## config.mk

```make
export PLATFORM = ihp-sg13g2
export DESIGN_NAME = execution_skid_registers
export DESIGN_NICKNAME = d
export VERILOG_FILES = /design/src/rtl/execution_skid_registers_pkg.sv /design/src/rtl/execution_skid_registers_skid_buffer.sv /design/src/rtl/execution_skid_registers.sv
export SDC_FILE = /design/constraint.sdc
export NUM_CORES = 1
export LEC_CHECK = 0
export ABC_AREA = 1
export BUFFER_PORTS_ARGS = -buffer_cell sg13g2_buf_2
export CAP_MARGIN = 20
export CORE_UTILIZATION = 35
export CTS_CLUSTER_SIZE = 4
export DETAILED_ROUTE_END_ITERATION = 8
export GPL_TIMING_DRIVEN = 0
export PLACE_DENSITY = 0.59
export RECOVER_POWER = 50
export SLEW_MARGIN = 20
export SYNTH_ARGS = -nofsm -noshare
export SYNTH_HDL_FRONTEND = slang
export SYNTH_SLANG_ARGS = --single-unit
```

## constraint.sdc

```tcl
create_clock -name clk -period 1.52 [get_ports clk]
set_clock_uncertainty 0.05 [all_clocks]
set_input_delay 0.076 -clock clk [delete_from_list [all_inputs] [get_ports clk]]
set_output_delay 0.076 -clock clk [all_outputs]
set_load 0.05 [all_outputs]
```

## src/rtl/execution_skid_registers_pkg.sv

```systemverilog
// Shared defaults and state encoding for the EX/MEM skid registers and the
// skid_buffer that later pipeline stages also reuse.
package execution_skid_registers_pkg;

    localparam int DEF_WORD_WIDTH           = 32;
    localparam int DEF_REGISTER_INDEX_WIDTH = 5;
    localparam int DEF_STALL_CNT_WIDTH      = 16;

    // The encoding equals the number of held entries, so occupancy is the state itself.
    typedef enum logic [1:0] {
        ST_EMPTY = 2'd0,
        ST_ONE   = 2'd1,
        ST_TWO   = 2'd2
    } skid_state_e;

    function automatic logic [1:0] state_occupancy(input skid_state_e s);
        return s;
    endfunction

endpackage

```

## src/rtl/execution_skid_registers_skid_buffer.sv

```systemverilog
// Two-entry (head + skid) valid/ready buffer over a packed payload. Masks let the
// owner zero selected head bits on flush or when the head drains to empty.
module skid_buffer
    import execution_skid_registers_pkg::*;
#(
    parameter int                    DATA_WIDTH     = 8,
    parameter logic [DATA_WIDTH-1:0] FLUSH_CLR_MASK = '0,
    parameter logic [DATA_WIDTH-1:0] DRAIN_CLR_MASK = '0
) (
    input  logic                  clk,
    input  logic                  rst_n,
    input  logic                  flush,
    input  logic                  in_valid,
    output logic                  in_ready,
    input  logic [DATA_WIDTH-1:0] in_data,
    output logic                  out_valid,
    input  logic                  out_ready,
    output logic [DATA_WIDTH-1:0] out_data,
    output logic [1:0]            occupancy
);

    skid_state_e           state;
    logic [DATA_WIDTH-1:0] head;
    logic [DATA_WIDTH-1:0] skid;
    logic                  push;
    logic                  pop;

    // Ready depends only on state, so no combinational path through out_ready.
    assign in_ready  = (state != ST_TWO);
    assign out_valid = (state != ST_EMPTY);
    assign push      = in_valid && in_ready;
    assign pop       = out_valid && out_ready;
    assign out_data  = head;
    assign occupancy = state_occupancy(state);

    always_ff @(posedge clk or negedge rst_n) begin
        if (!rst_n) begin
            state <= ST_EMPTY;
            head  <= '0;
            skid  <= '0;
        end else if (flush) begin
            state <= ST_EMPTY;
            head  <= head & ~FLUSH_CLR_MASK;
        end else begin
            case (state)
                ST_EMPTY: begin
                    if (push) begin
                        head  <= in_data;
                        state <= ST_ONE;
                    end
                end
                ST_ONE: begin
                    if (push && pop) begin
                        head <= in_data;
                    end else if (push) begin
                        skid  <= in_data;
                        state <= ST_TWO;
                    end else if (pop) begin
                        head  <= head & ~DRAIN_CLR_MASK;
                        state <= ST_EMPTY;
                    end
                end
                ST_TWO: begin
                    if (pop) begin
                        head  <= skid;
                        state <= ST_ONE;
                    end
                end
                default: state <= ST_EMPTY;
            endcase
        end
    end

endmodule

```

## src/rtl/execution_skid_registers.sv

```systemverilog
// EX->MEM pipeline skid registers. Define EXEC_SKID_STALL_COUNT_EN to build the
// saturating backpressure counter on stall_cycles; otherwise it reads 0.
module execution_skid_registers
    import execution_skid_registers_pkg::*;
#(
    parameter int WORD_WIDTH           = DEF_WORD_WIDTH,
    parameter int REGISTER_INDEX_WIDTH = DEF_REGISTER_INDEX_WIDTH,
    parameter int STALL_CNT_WIDTH      = DEF_STALL_CNT_WIDTH
) (
    input  logic                            clk,
    input  logic                            rst_n,
    input  logic                            flush,
    input  logic                            in_valid,
    output logic                            in_ready,
    input  logic [WORD_WIDTH-1:0]           extended_inmediate_in,
    input  logic                            cu_mem_to_reg_in,
    input  logic                            cu_reg_write_in,
    input  logic [REGISTER_INDEX_WIDTH-1:0] destination_register_in,
    input  logic [WORD_WIDTH-1:0]           alu_result_in,
    input  logic                            alu_zero_in,
    output logic                            out_valid,
    input  logic                            out_ready,
    output logic [WORD_WIDTH-1:0]           extended_inmediate_out,
    output logic                            cu_mem_to_reg_out,
    output logic                            cu_reg_write_out,
    output logic [REGISTER_INDEX_WIDTH-1:0] destination_register_out,
    output logic [WORD_WIDTH-1:0]           alu_result_out,
    output logic                            alu_zero_out,
    output logic [1:0]                      occupancy,
    output logic [STALL_CNT_WIDTH-1:0]      stall_cycles
);

    // Payload layout: {imm, mem_to_reg, reg_write, dest, alu_result, zero}
    localparam int DW            = 2 * WORD_WIDTH + REGISTER_INDEX_WIDTH + 3;
    localparam int REG_WRITE_BIT = WORD_WIDTH + REGISTER_INDEX_WIDTH + 1;
    localparam int MEM_TO_REG_BIT = WORD_WIDTH + REGISTER_INDEX_WIDTH + 2;
    localparam logic [DW-1:0] REG_WRITE_MASK  = DW'(1) << REG_WRITE_BIT;
    localparam logic [DW-1:0] MEM_TO_REG_MASK = DW'(1) << MEM_TO_REG_BIT;

    logic [DW-1:0] in_data;
    logic [DW-1:0] head_data;

    assign in_data = {extended_inmediate_in, cu_mem_to_reg_in, cu_reg_write_in,
                      destination_register_in, alu_result_in, alu_zero_in};

    assign {extended_inmediate_out, cu_mem_to_reg_out, cu_reg_write_out,
            destination_register_out, alu_result_out, alu_zero_out} = head_data;

    // A flushed head must not write back or load; a drained head must not write back.
    skid_buffer #(
        .DATA_WIDTH    (DW),
        .FLUSH_CLR_MASK(REG_WRITE_MASK | MEM_TO_REG_MASK),
        .DRAIN_CLR_MASK(REG_WRITE_MASK)
    ) u_skid (
        .clk      (clk),
        .rst_n    (rst_n),
        .flush    (flush),
        .in_valid (in_valid),
        .in_ready (in_ready),
        .in_data  (in_data),
        .out_valid(out_valid),
        .out_ready(out_ready),
        .out_data (head_data),
        .occupancy(occupancy)
    );

`ifdef EXEC_SKID_STALL_COUNT_EN
    logic [STALL_CNT_WIDTH-1:0] stall_q;

    // Flush deliberately leaves the count alone; only reset clears it.
    always_ff @(posedge clk or negedge rst_n) begin
        if (!rst_n) begin
            stall_q <= '0;
        end else if (out_valid && !out_ready && (stall_q != '1)) begin
            stall_q <= stall_q + STALL_CNT_WIDTH'(1);
        end
    end

    assign stall_cycles = stall_q;
`else
    assign stall_cycles = '0;
`endif

endmodule

```

== Word level (Yosys, flattened, before mapping) ==
Index checks and enable logic that the tools add are counted.

* Reduce and logical (&&, ||, !) cells: 12
* Equal/unequal tests: 13
* Multiplexer cells: 14
* Bitwise gates (word level): 2

{| class="wikitable"
|+ Operators with widths
! operator !! number
|-
| 2-to-1 mux 72 bit || 4
|-
| one-hot mux 72 bit (3 select lines) || 1
|-
| 2-to-1 mux 40 bit || 1
|-
| 2-to-1 mux 39 bit || 1
|-
| 2-to-1 mux 2 bit || 6
|-
| AND reduction 4 bit || 3
|-
| AND reduction 5 bit || 2
|-
| inequality test 3 x 2 -> 1 bit, second input constant || 3
|-
| inequality test 4 x 2 -> 1 bit, second input constant || 2
|-
| inequality test 2 x 1 -> 1 bit, second input constant || 3
|-
| one-hot mux 2 bit (3 select lines) || 1
|-
| inequality test 4 bit, second input constant || 1
|-
| nonzero test 4 bit || 1
|-
| logical AND 1 bit || 3
|-
| inequality test 3 bit, second input constant || 1
|-
| nonzero test 3 bit || 1
|-
| equality test 2 x 1 -> 1 bit, second input constant || 1
|-
| equality test 2 bit, second input constant || 1
|-
| logical NOT 2 bit || 1
|-
| inequality test 2 bit, second input constant || 1
|-
| inverter 1 bit || 2
|-
| nonzero test 2 bit || 1
|}

* Logic and storage cells: 46
* Bits in registers: 146
* Input port bits: 77

== Longest topological paths before layout ==
Gate-level depths: netlist of the first run.

* Depth in word-level cells: 7
* Depth in mapped cells: 10
* Depth with buffers taken out: 8

== Cells and area by module ==
From an unflattened synthesis of the first run, not the netlist that was laid out.

* Cell total of the unflattened synthesis: 815
* Area, all modules: 12,591.9 um2

{| class="wikitable"
|+ Modules (own cells, without submodules)
! module !! cells each !! times used !! area an instance (um2)
|-
| skid_buffer || 798 || 1 || 12,468.6
|-
| execution_skid_registers || 17 || 1 || 123.4
|}

== Worst setup path before layout of the first run ==
OpenSTA, ideal clock, no wires.

* Path kind: reg2reg
* Start: reg u_skid.state[0] (netlist: u_skid.occupancy[0])
* End: reg u_skid.head[0] (netlist: u_skid.out_data[0])
* Buffers on the path: 3
* Data required time: 1.351 ns
* Setup slack: 0.219 ns
* Arrival time: 1.132 ns
* Clock period less this slack: 1.301 ns
* Cell stages (with the launch flop): 11
* Cell sequence: dfrbpq_1 -> buf_16 -> nor2_1 -> nand2b_2 -> nand3_1 -> nor2b_2 -> buf_8 -> inv_16 -> buf_16 -> nand2_2 -> nand2_2

* Longest elaborated chain between the ends: 5
* Elaborated cells on any way between the ends: 15
* Classes of those cells: 6 x eq/ne; 2 x mux; 7 x reduce/logical

{| class="wikitable"
|+ RTL lines
! what !! RTL line !! source
|-
| start, declared || execution_skid_registers_skid_buffer.sv:22 || <nowiki>skid_state_e state;</nowiki>
|-
| start signal, assigned || execution_skid_registers_skid_buffer.sv:38 || <nowiki>state <= ST_EMPTY;</nowiki>
|-
| start signal, assigned || execution_skid_registers_skid_buffer.sv:42 || <nowiki>state <= ST_EMPTY;</nowiki>
|-
| start signal, assigned || execution_skid_registers_skid_buffer.sv:49 || <nowiki>state <= ST_ONE;</nowiki>
|-
| inequality test 2 bit / nonzero test 2 bit (equally long branches) || execution_skid_registers_skid_buffer.sv:29, execution_skid_registers_skid_buffer.sv:30 ||
|-
| logical AND 1 bit (on tied branches) || execution_skid_registers_skid_buffer.sv:31, execution_skid_registers_skid_buffer.sv:32 ||
|-
| logical AND 1 bit || execution_skid_registers_skid_buffer.sv:53 || <nowiki>if (push && pop) begin</nowiki>
|-
| inequality test 2 x 1 -> 1 bit (no source line) / 2-to-1 mux 72 bit (equally long branches) || -- ||
|-
| AND reduction 5 bit (no source line) / one-hot mux 72 bit (3 select lines) (equally long branches) || -- ||
|-
| end signal, assigned || execution_skid_registers_skid_buffer.sv:43 || <nowiki>head <= head & ~FLUSH_CLR_MASK;</nowiki>
|-
| end signal, assigned || execution_skid_registers_skid_buffer.sv:54 || <nowiki>head <= in_data;</nowiki>
|-
| end signal, assigned || execution_skid_registers_skid_buffer.sv:59 || <nowiki>head <= head & ~DRAIN_CLR_MASK;</nowiki>
|-
| end, declared || execution_skid_registers_skid_buffer.sv:23 || <nowiki>logic [DATA_WIDTH-1:0] head;</nowiki>
|}

Several ways; a longest one is shown, not always the timed one.
A chain may end at the register's enable or synchronous reset.

== Worst setup path after layout of the first run ==
* Start: reg u_skid.state[0] (netlist: u_skid.occupancy[0])
* End: reg u_skid.state[0] (netlist: u_skid.occupancy[0])

* Longest elaborated chain between the ends: 6
* Elaborated cells on any way between the ends: 17
* Classes of those cells: 7 x eq/ne; 4 x mux; 6 x reduce/logical

{| class="wikitable"
|+ RTL lines
! what !! RTL line !! source
|-
| inequality test 2 bit || execution_skid_registers_skid_buffer.sv:29 || <nowiki>assign in_ready = (state != ST_TWO);</nowiki>
|-
| logical AND 1 bit || execution_skid_registers_skid_buffer.sv:31 || <nowiki>assign push = in_valid && in_ready;</nowiki>
|-
| 2-to-1 mux 2 bit || execution_skid_registers_skid_buffer.sv:55 || <nowiki>end else if (push) begin</nowiki>
|-
| 2-to-1 mux 2 bit || execution_skid_registers_skid_buffer.sv:53 ||
|-
| one-hot mux 2 bit (3 select lines) || execution_skid_registers_skid_buffer.sv:45 || <nowiki>case (state)</nowiki>
|-
| 2-to-1 mux 2 bit || execution_skid_registers_skid_buffer.sv:41 || <nowiki>end else if (flush) begin</nowiki>
|}

Several ways; a longest one is shown, not always the timed one. The select of a mux whose other input is x is not followed.

==> metrics.md, run 1 <==
| Metric | Value |
|---|---|
| Total power | 14.60 mW |
| Global route overflow | 0 |
| Main combinational cell family by area after synthesis | simple AND/OR/NAND/NOR gates |
| Synthesized area | 13670 sq um |
| Site Rows | 51 |
| Area Growth Syn to Fin | 36.62% |
| Cells along the critical path | buf_16, inv_2, nor3_2, buf_1, buf_1, buf_1, buf_1, buf_1, buf_1, buf_1, buf_1, buf_1, buf_1, buf_1, o21ai_1, o21ai_1 |
| PwrDens | 782.2 nW/um^2 |
| Tap Cells | 0 |
| Clock buffer depth | 3 |
| Max Freq | 656.5 MHz |
| Multiplexer share of the synthesized area | 0 |
| Most frequent CP cell | buf_1 |
| Post-synthesis compound-gate area fraction | 0.1002 |
| Fin util | 0.4909 |
| Routability-driven placement congestion ratio | 0.5294 |
| Simple-gate portion of the synthesized area | 0.2488 |
| # diodes | 0 |
| Xor/xnor share of the synthesized area | 0.001062 |
| DPL Wire Length | 23.24 mm |
| CTS Sinks | 146 |
| Crit path kind | flip-flop to flip-flop |
| CTS tree | built |
| DP Worst Slack | -0.5494 ns |
| Filler cell count | 2237 |
| Die H | 232.6 um |
| Outcome | complete, but fails checks |
| Final Max Slew Viols | 0 |
| Pins over their fanout limit | 1 |
| Final instance area | 18670 sq um |
| Maxcap violations | 0 |
| Initial core utilization | 0.3593 |
| DR WL/cell | 25.78 um |
| Peak VDD IR | 9.185 mV |
| Final worst slack | -0.003297 ns |
| Clock latency at the later pin of the worst-skew pair | 0.37 ns |
| Setup TNS | -0.003297 ns |
| Violated checks | max-fanout violations, negative setup slack |
| # setup viols final | 1 |
| Layout cell share with drive strength beyond 1 | 0.3388 |
| Slew @ Worst Pin | 0.2645 ns |
| Die width | 232.6 um |
| YS warnings | 1 |
| Vias in the first global route | 6879 |
| Register area share after synthesis | 0.5234 |
| Average cell area after synthesis | 16.59 sq um |
| Crit-path leading delay family | buffers and inverters |
| H-tree Lvls | 5 |
| Tmin final | 1.523 ns |
| Port bufs | 152 |
| Relative slew margins | 0.8945 |
| FF-to-FF setup slack | -0.003 ns |
| Vias | 6352 |
| Placed Instances | 1064 |
| Via density | 5.224 |
| Die area | 54100 sq um |
| Non-filler cells, final | 1216 |
| P_leak | 1362 nW |
| RSZ-0062 raised after global routing | true |
| Syn Inst Count | 824 |
| Largest net degree at the start of global routing | 17 |
| Core ar. | 38030 sq um |
| Hold Crit Class | input pin to flip-flop |
| Final number of hold-violating endpoints | 0 |
| # IOs | 169 |
| CP Capture Type | flip-flop |
| CTS clk-pin slew, worst paths | 0.03 ns |
| Final period util | 1.002 |
| Final WL | 31.35 mm |
| Antenna violations before repair | 0 |
| CTS Buf Count | 49 |
| Buf+Inv Stages, Crit Path | 13 |
| Gr usage total | 0.07804 |
| First-pass GRT wire length | 48.48 mm |
| DP Area | 15680 sq um |
| WHS | 0.2088 ns |
| Worst-path maximum fanout | 7 |
| Synth cell types | 22 |
| Iteration-0 DRC Markers | 232 |
| WP data arrival | 1.71 ns |
| CTS root buffer | buf_8 |
| Slowest CP cell | dfrbpq_2 |
| Seq cells post-synth | 146 |
| Final ANT Viol Nets | 0 |
| Residual DRC | 0 |
| First-pass DRT Iterations | 4 |
| Critical Path RT | 1.71 ns |
| Crit path launch type | flip-flop |
| Max incr delay on CP | 0.20 ns |
| Layout Nets | 1281 |
## cell usage after synthesis, drive strengths merged
master	number	area, sq um
tielo	1	7.258
nor2	72	526.2
a21oi	76	689.5
dfrbpq	146	7152
nor3	1	16.33
and2	2	18.14
nand3	2	18.14
xor2	1	14.52
buf	63	1246
o21ai	75	680.4
nor2b	1	12.70
nand2	300	2776
nand2b	3	32.66
inv	81	475.4
## sequential cells by signal, indices dropped and copies added, names as in the netlist
signal            flops
u_skid.occupancy      2
u_skid.out_data      72
u_skid.skid          72
## power breakdown
part           total, mW  internal, mW  switching (mW)
combinational       3.17          1.15            2.02
clock               4.57          3.15            1.42
sequential          6.87          6.57           0.293
## logic make-up (layout without fill, tap and decap cells)
family,count (synthesis),after routing
AO/OA/AOI/OAI,151,151
XOR/XNOR,1,1
buffers and inverters,144,521
flip-flops,146,146
other,1,16
AND/OR/NAND/NOR,381,381
## repair_timing
action / CTS / global route
gates resized for setup: 19 / 27
pin swaps: 1 / 2
hold buffers: 75 / 0
setup buffers: 1 / 13
endpoints found under the setup margin: 140 / 83
endpoints found under the hold margin: 146 / 0
## final cells by class
type / instances / area, sq um / area share
sequential: 146 / 7156 / 0.3833
clock buffer: 49 / 1504 / 0.08056
inverter: 81 / 475.4 / 0.02546
buffer: 63 / 1248 / 0.06686
clock inverter: 14 / 76.20 / 0.004082
tie: 16 / 116.1 / 0.006220
timing repair buffer: 314 / 3297 / 0.1766
multi-input combinational: 533 / 4797 / 0.2569
## worst paths after layout
| kind | start | to | cells past startpoint |
|---|---|---|---|
| max reg2reg | u_skid.occupancy[0]$_DFFE_PN0P_ | u_skid.occupancy[0]$_DFFE_PN0P_ | 16 |
| min | alu_result_in[11] | u_skid.skid[12]$_DFFE_PN0P_ | 4 |
| max | u_skid.occupancy[0]$_DFFE_PN0P_ | u_skid.occupancy[0]$_DFFE_PN0P_ | 16 |
| min reg2reg | u_skid.out_data[49]$_DFFE_PN0P_ | u_skid.out_data[49]$_DFFE_PN0P_ | 2 |
| min in group asynchronous | rst_n | u_skid.out_data[39]$_DFFE_PN0P_ | 3 |
| max in group asynchronous | rst_n | u_skid.out_data[9]$_DFFE_PN0P_ | 4 |
## cell usage in the layout, fill, tap and decap left out
cell             n
nand2b_1         2
buf_2          136
nor3_2           1
nor2_1          71
buf_8           57
xor2_1           1
buf_16          26
dfrbpq_1       144
buf_1          117
a21oi_2          2
dlygate4sd3_1   75
nand2_1        135
inv_16           1
nor2_2           1
and2_2           1
dfrbpq_2         2
tielo           16
buf_4           15
nand3_1          2
inv_1           91
o21ai_1         75
and2_1           1
nor2b_2          1
a21oi_1         74
nand2_2        165
nand2b_2         1
inv_2            3
## tightest hold or removal path: stages
cell	delay, ns
dlygate4sd3_1	0.34
buf_2	0.08
nor2_1	0.03
a21oi_1	0.03
## per-layer routing
metal	share of wire	routed length (um)	global-route usage	up-vias
Metal3	0.47	14740	0.1327	64
Metal2	0.51	16030	0.1843	2857
Metal1	-	-	-	3431
Metal4	0.018	580	0	0
Metal5	0	0	0	-
(Power assumes the default switching activity.)
==> run 2, diff against run 1 <==
- RECOVER_POWER: 50 -> 25
==> metrics.md, run 2 (synthesis results as in run 1) <==
| Metric | Value |
|---|---|
| WHS Endpoint | u_skid.skid[12]$_DFFE_PN0P_ (unchanged) |
| DPL Wire Length | 23.24 mm (unchanged) |
| First-pass DRT Iterations | 4 (unchanged) |
| Final number of hold-violating endpoints | 0 (unchanged) |
| First-pass GRT wire length | 48.48 mm (unchanged) |
| # setup viols final | 1 (unchanged) |
| Worst-path maximum fanout | 7 (unchanged) |
| Vias in the first global route | 6879 (unchanged) |
| Seq pwr share | 0.468 (was 0.470) |
| Residual DRC | 0 (unchanged) |
| Max Freq | 656.5 MHz (about the same) |
| FF-to-FF setup slack | -0.003 ns (about the same) |
| Iteration-0 DRC Markers | 248 (was 232) |
| PwrDens | 783.1 nW/um^2 (was 782.2 nW/um^2) |
| Layout Nets | 1281 (unchanged) |
| DR WL/cell | 25.81 um (was 25.78 um) |
| Tmin final | 1.523 ns (about the same) |
| Final period util | 1.002 (about the same) |
| Die width | 232.6 um (unchanged) |
| P_leak | 1362 nW (about the same) |
| Reg-to-reg startpoint | u_skid.occupancy[0]$_DFFE_PN0P_ (unchanged) |
| Critical Path RT | 1.71 ns (about the same) |
| Reg2reg path depth | 16 (unchanged) |
| Filler cell count | 2229 (was 2237) |
| Worst hold start | alu_result_in[11] (unchanged) |
| Final worst slack | -0.003257 ns (was -0.003297 ns) |
| Most common cell after layout, fill and taps aside | buf_2 (was nand2_2) |
| Outcome | complete, but fails checks (unchanged) |
| Net Sw Frac | 0.2553 (was 0.2558) |
| Placed Instances | 1064 (unchanged) |
| FF-to-FF End | u_skid.occupancy[0]$_DFFE_PN0P_ (unchanged) |
| # IOs | 169 (unchanged) |
| Largest net degree at the start of global routing | 17 (unchanged) |
| WL Metal2 | 16.19 mm (was 16.03 mm) |
| Final WL | 31.39 mm (was 31.35 mm) |
| P_int | 10.92 mW (was 10.87 mW) |
| WL Metal3 | 14.77 mm (was 14.74 mm) |
| WP data arrival | 1.71 ns (about the same) |
| Gr usage total | 0.07804 (unchanged) |
| Tap Cells | 0 (unchanged) |
| Site Rows | 51 (unchanged) |
| Via density | 5.226 (was 5.224) |
| Clock latency at the later pin of the worst-skew pair | 0.37 ns (about the same) |
| RSZ-0062 raised after global routing | true (unchanged) |
| Initial core utilization | 0.3593 (unchanged) |
| Non-filler cells, final | 1216 (unchanged) |
| Hold Crit Class | input pin to flip-flop (unchanged) |
| Antenna violations before repair | 0 (unchanged) |
| Routability-driven placement congestion ratio | 0.5294 (unchanged) |
| Maxcap violations | 0 (unchanged) |
| CP Capture Type | flip-flop (unchanged) |
| Area Growth Syn to Fin | 37.08% (was 36.62%) |
| Core ar. | 38030 sq um (unchanged) |
| Commonest non-fill, non-tap cells in the layout | buf_2, nand2_2, dfrbpq_1 (was nand2_2, dfrbpq_1, buf_2) |
| Peak VDD IR | 9.192 mV (was 9.185 mV) |
| # diodes | 0 (unchanged) |
| Max layer used | Metal4 (unchanged) |
| Setup TNS | -0.003257 ns (was -0.003297 ns) |
| Final ANT Viol Nets | 0 (unchanged) |
| Die area | 54100 sq um (unchanged) |
| Vias | 6355 (was 6352) |
| Relative slew margins | 0.8945 (about the same) |
| Hold Crit Depth | 4 (unchanged) |
| Crit path launch type | flip-flop (unchanged) |
| Die H | 232.6 um (unchanged) |
| CTS clk-pin slew, worst paths | 0.03 ns (about the same) |
| Crit path kind | flip-flop to flip-flop (unchanged) |
| Gate power share | 0.220 (was 0.217) |
| Clock buffer depth | 3 (unchanged) |
| Pins over their fanout limit | 1 (unchanged) |
| Global route overflow | 0 (unchanged) |
| Slew @ Worst Pin | 0.2645 ns (about the same) |
| CTS Sinks | 146 (unchanged) |
| CTS Buf Count | 49 (unchanged) |
| WHS | 0.2089 ns (was 0.2088 ns) |
| CTS tree | built (unchanged) |
| Violated checks | max-fanout violations, negative setup slack (unchanged) |
| Layout cell share with drive strength beyond 1 | 0.3676 (was 0.3388) |
| Metal4 wire len | 435 um (was 580 um) |
| Sw power | 3.746 mW (was 3.735 mW) |
| Final Max Slew Viols | 0 (unchanged) |
| Fin util | 0.4926 (was 0.4909) |
| Port bufs | 152 (unchanged) |
| Clock power share | 0.312 (was 0.313) |
| CTS root buffer | buf_8 (unchanged) |
| H-tree Lvls | 5 (unchanged) |
-- run 2: critical path: stages, from the launching register on --
cell and delay (ns):
dfrbpq_2 0.20, buf_16 0.08, inv_2 0.03, nor3_2 0.11, buf_1 0.09, buf_1 0.06
buf_1 0.07, buf_1 0.08, buf_1 0.08, buf_1 0.07, buf_1 0.07, buf_1 0.08
buf_1 0.08, buf_1 0.07, buf_1 0.07, o21ai_1 0.05, o21ai_1 0.04
-- run 2: what timing repair did --
item | 4_1_cts | 5_1_grt
pin swaps | 1 | 2
endpoints found under the setup margin | 140 | 83
endpoints found under the hold margin | 146 | 0
resized for setup | 19 | 27
setup buffers | 1 | 13
hold buffers | 75 | 0
-- run 2: through the flow --
stage / setup WS [ns] / power (mW) / cell area, sq um
6_report: -0.003257 / 14.67 / 18730
5_1_grt: -0.1145 / 15.28 / 18730
4_1_cts: 0.003239 / 14.74 / 18560
3_5_place_dp: -0.5494 / 10.00 / 15680
3_3_place_gp: -0.8330 / 9.906 / 15150
2_1_floorplan: 0.2187 / 9.042 / 13770
-- run 2: layout make-up --
class                      instances  area, sq um  area share
sequential                       146         7156      0.3820
multi-input combinational        533         4797      0.2561
timing repair buffer             314         3360      0.1794
clock buffer                      49         1504     0.08029
buffer                            63         1248     0.06663
inverter                          81        475.4     0.02538
tie                               16        116.1    0.006199
clock inverter                    14        76.20    0.004068
-- run 2: routing by layer --
metal,vias up,track usage
Metal5,-,0
Metal4,0,0
Metal3,56,0.1327
Metal2,2870,0.1843
Metal1,3429,-
-- run 2: worst max path at each step --
| stage | from | end |
|---|---|---|
| floorplan | u_skid.occupancy[0]$_DFFE_PN0P_ | u_skid.out_data[0]$_DFFE_PN0P_ |
| global placement | rst_n | u_skid.out_data[42]$_DFFE_PN0P_ |
| detailed placement | u_skid.occupancy[0]$_DFFE_PN0P_ | u_skid.skid[28]$_DFFE_PN0P_ |
| CTS | u_skid.occupancy[0]$_DFFE_PN0P_ | u_skid.skid[13]$_DFFE_PN0P_ |
| global route | u_skid.occupancy[0]$_DFFE_PN0P_ | u_skid.occupancy[0]$_DFFE_PN0P_ |
| finish | u_skid.occupancy[0]$_DFFE_PN0P_ | u_skid.occupancy[0]$_DFFE_PN0P_ |
-- run 2: power groups by stage --
stage / Sequential, mW / Clock (mW) / Combinational [mW]
floorplan: 7.74 / 0 / 1.31
global placement: 6.91 / 0 / 2.99
detailed placement: 6.91 / 0 / 3.09
CTS: 6.88 / 4.64 / 3.23
global route: 6.94 / 4.83 / 3.51
finish: 6.87 / 4.57 / 3.23
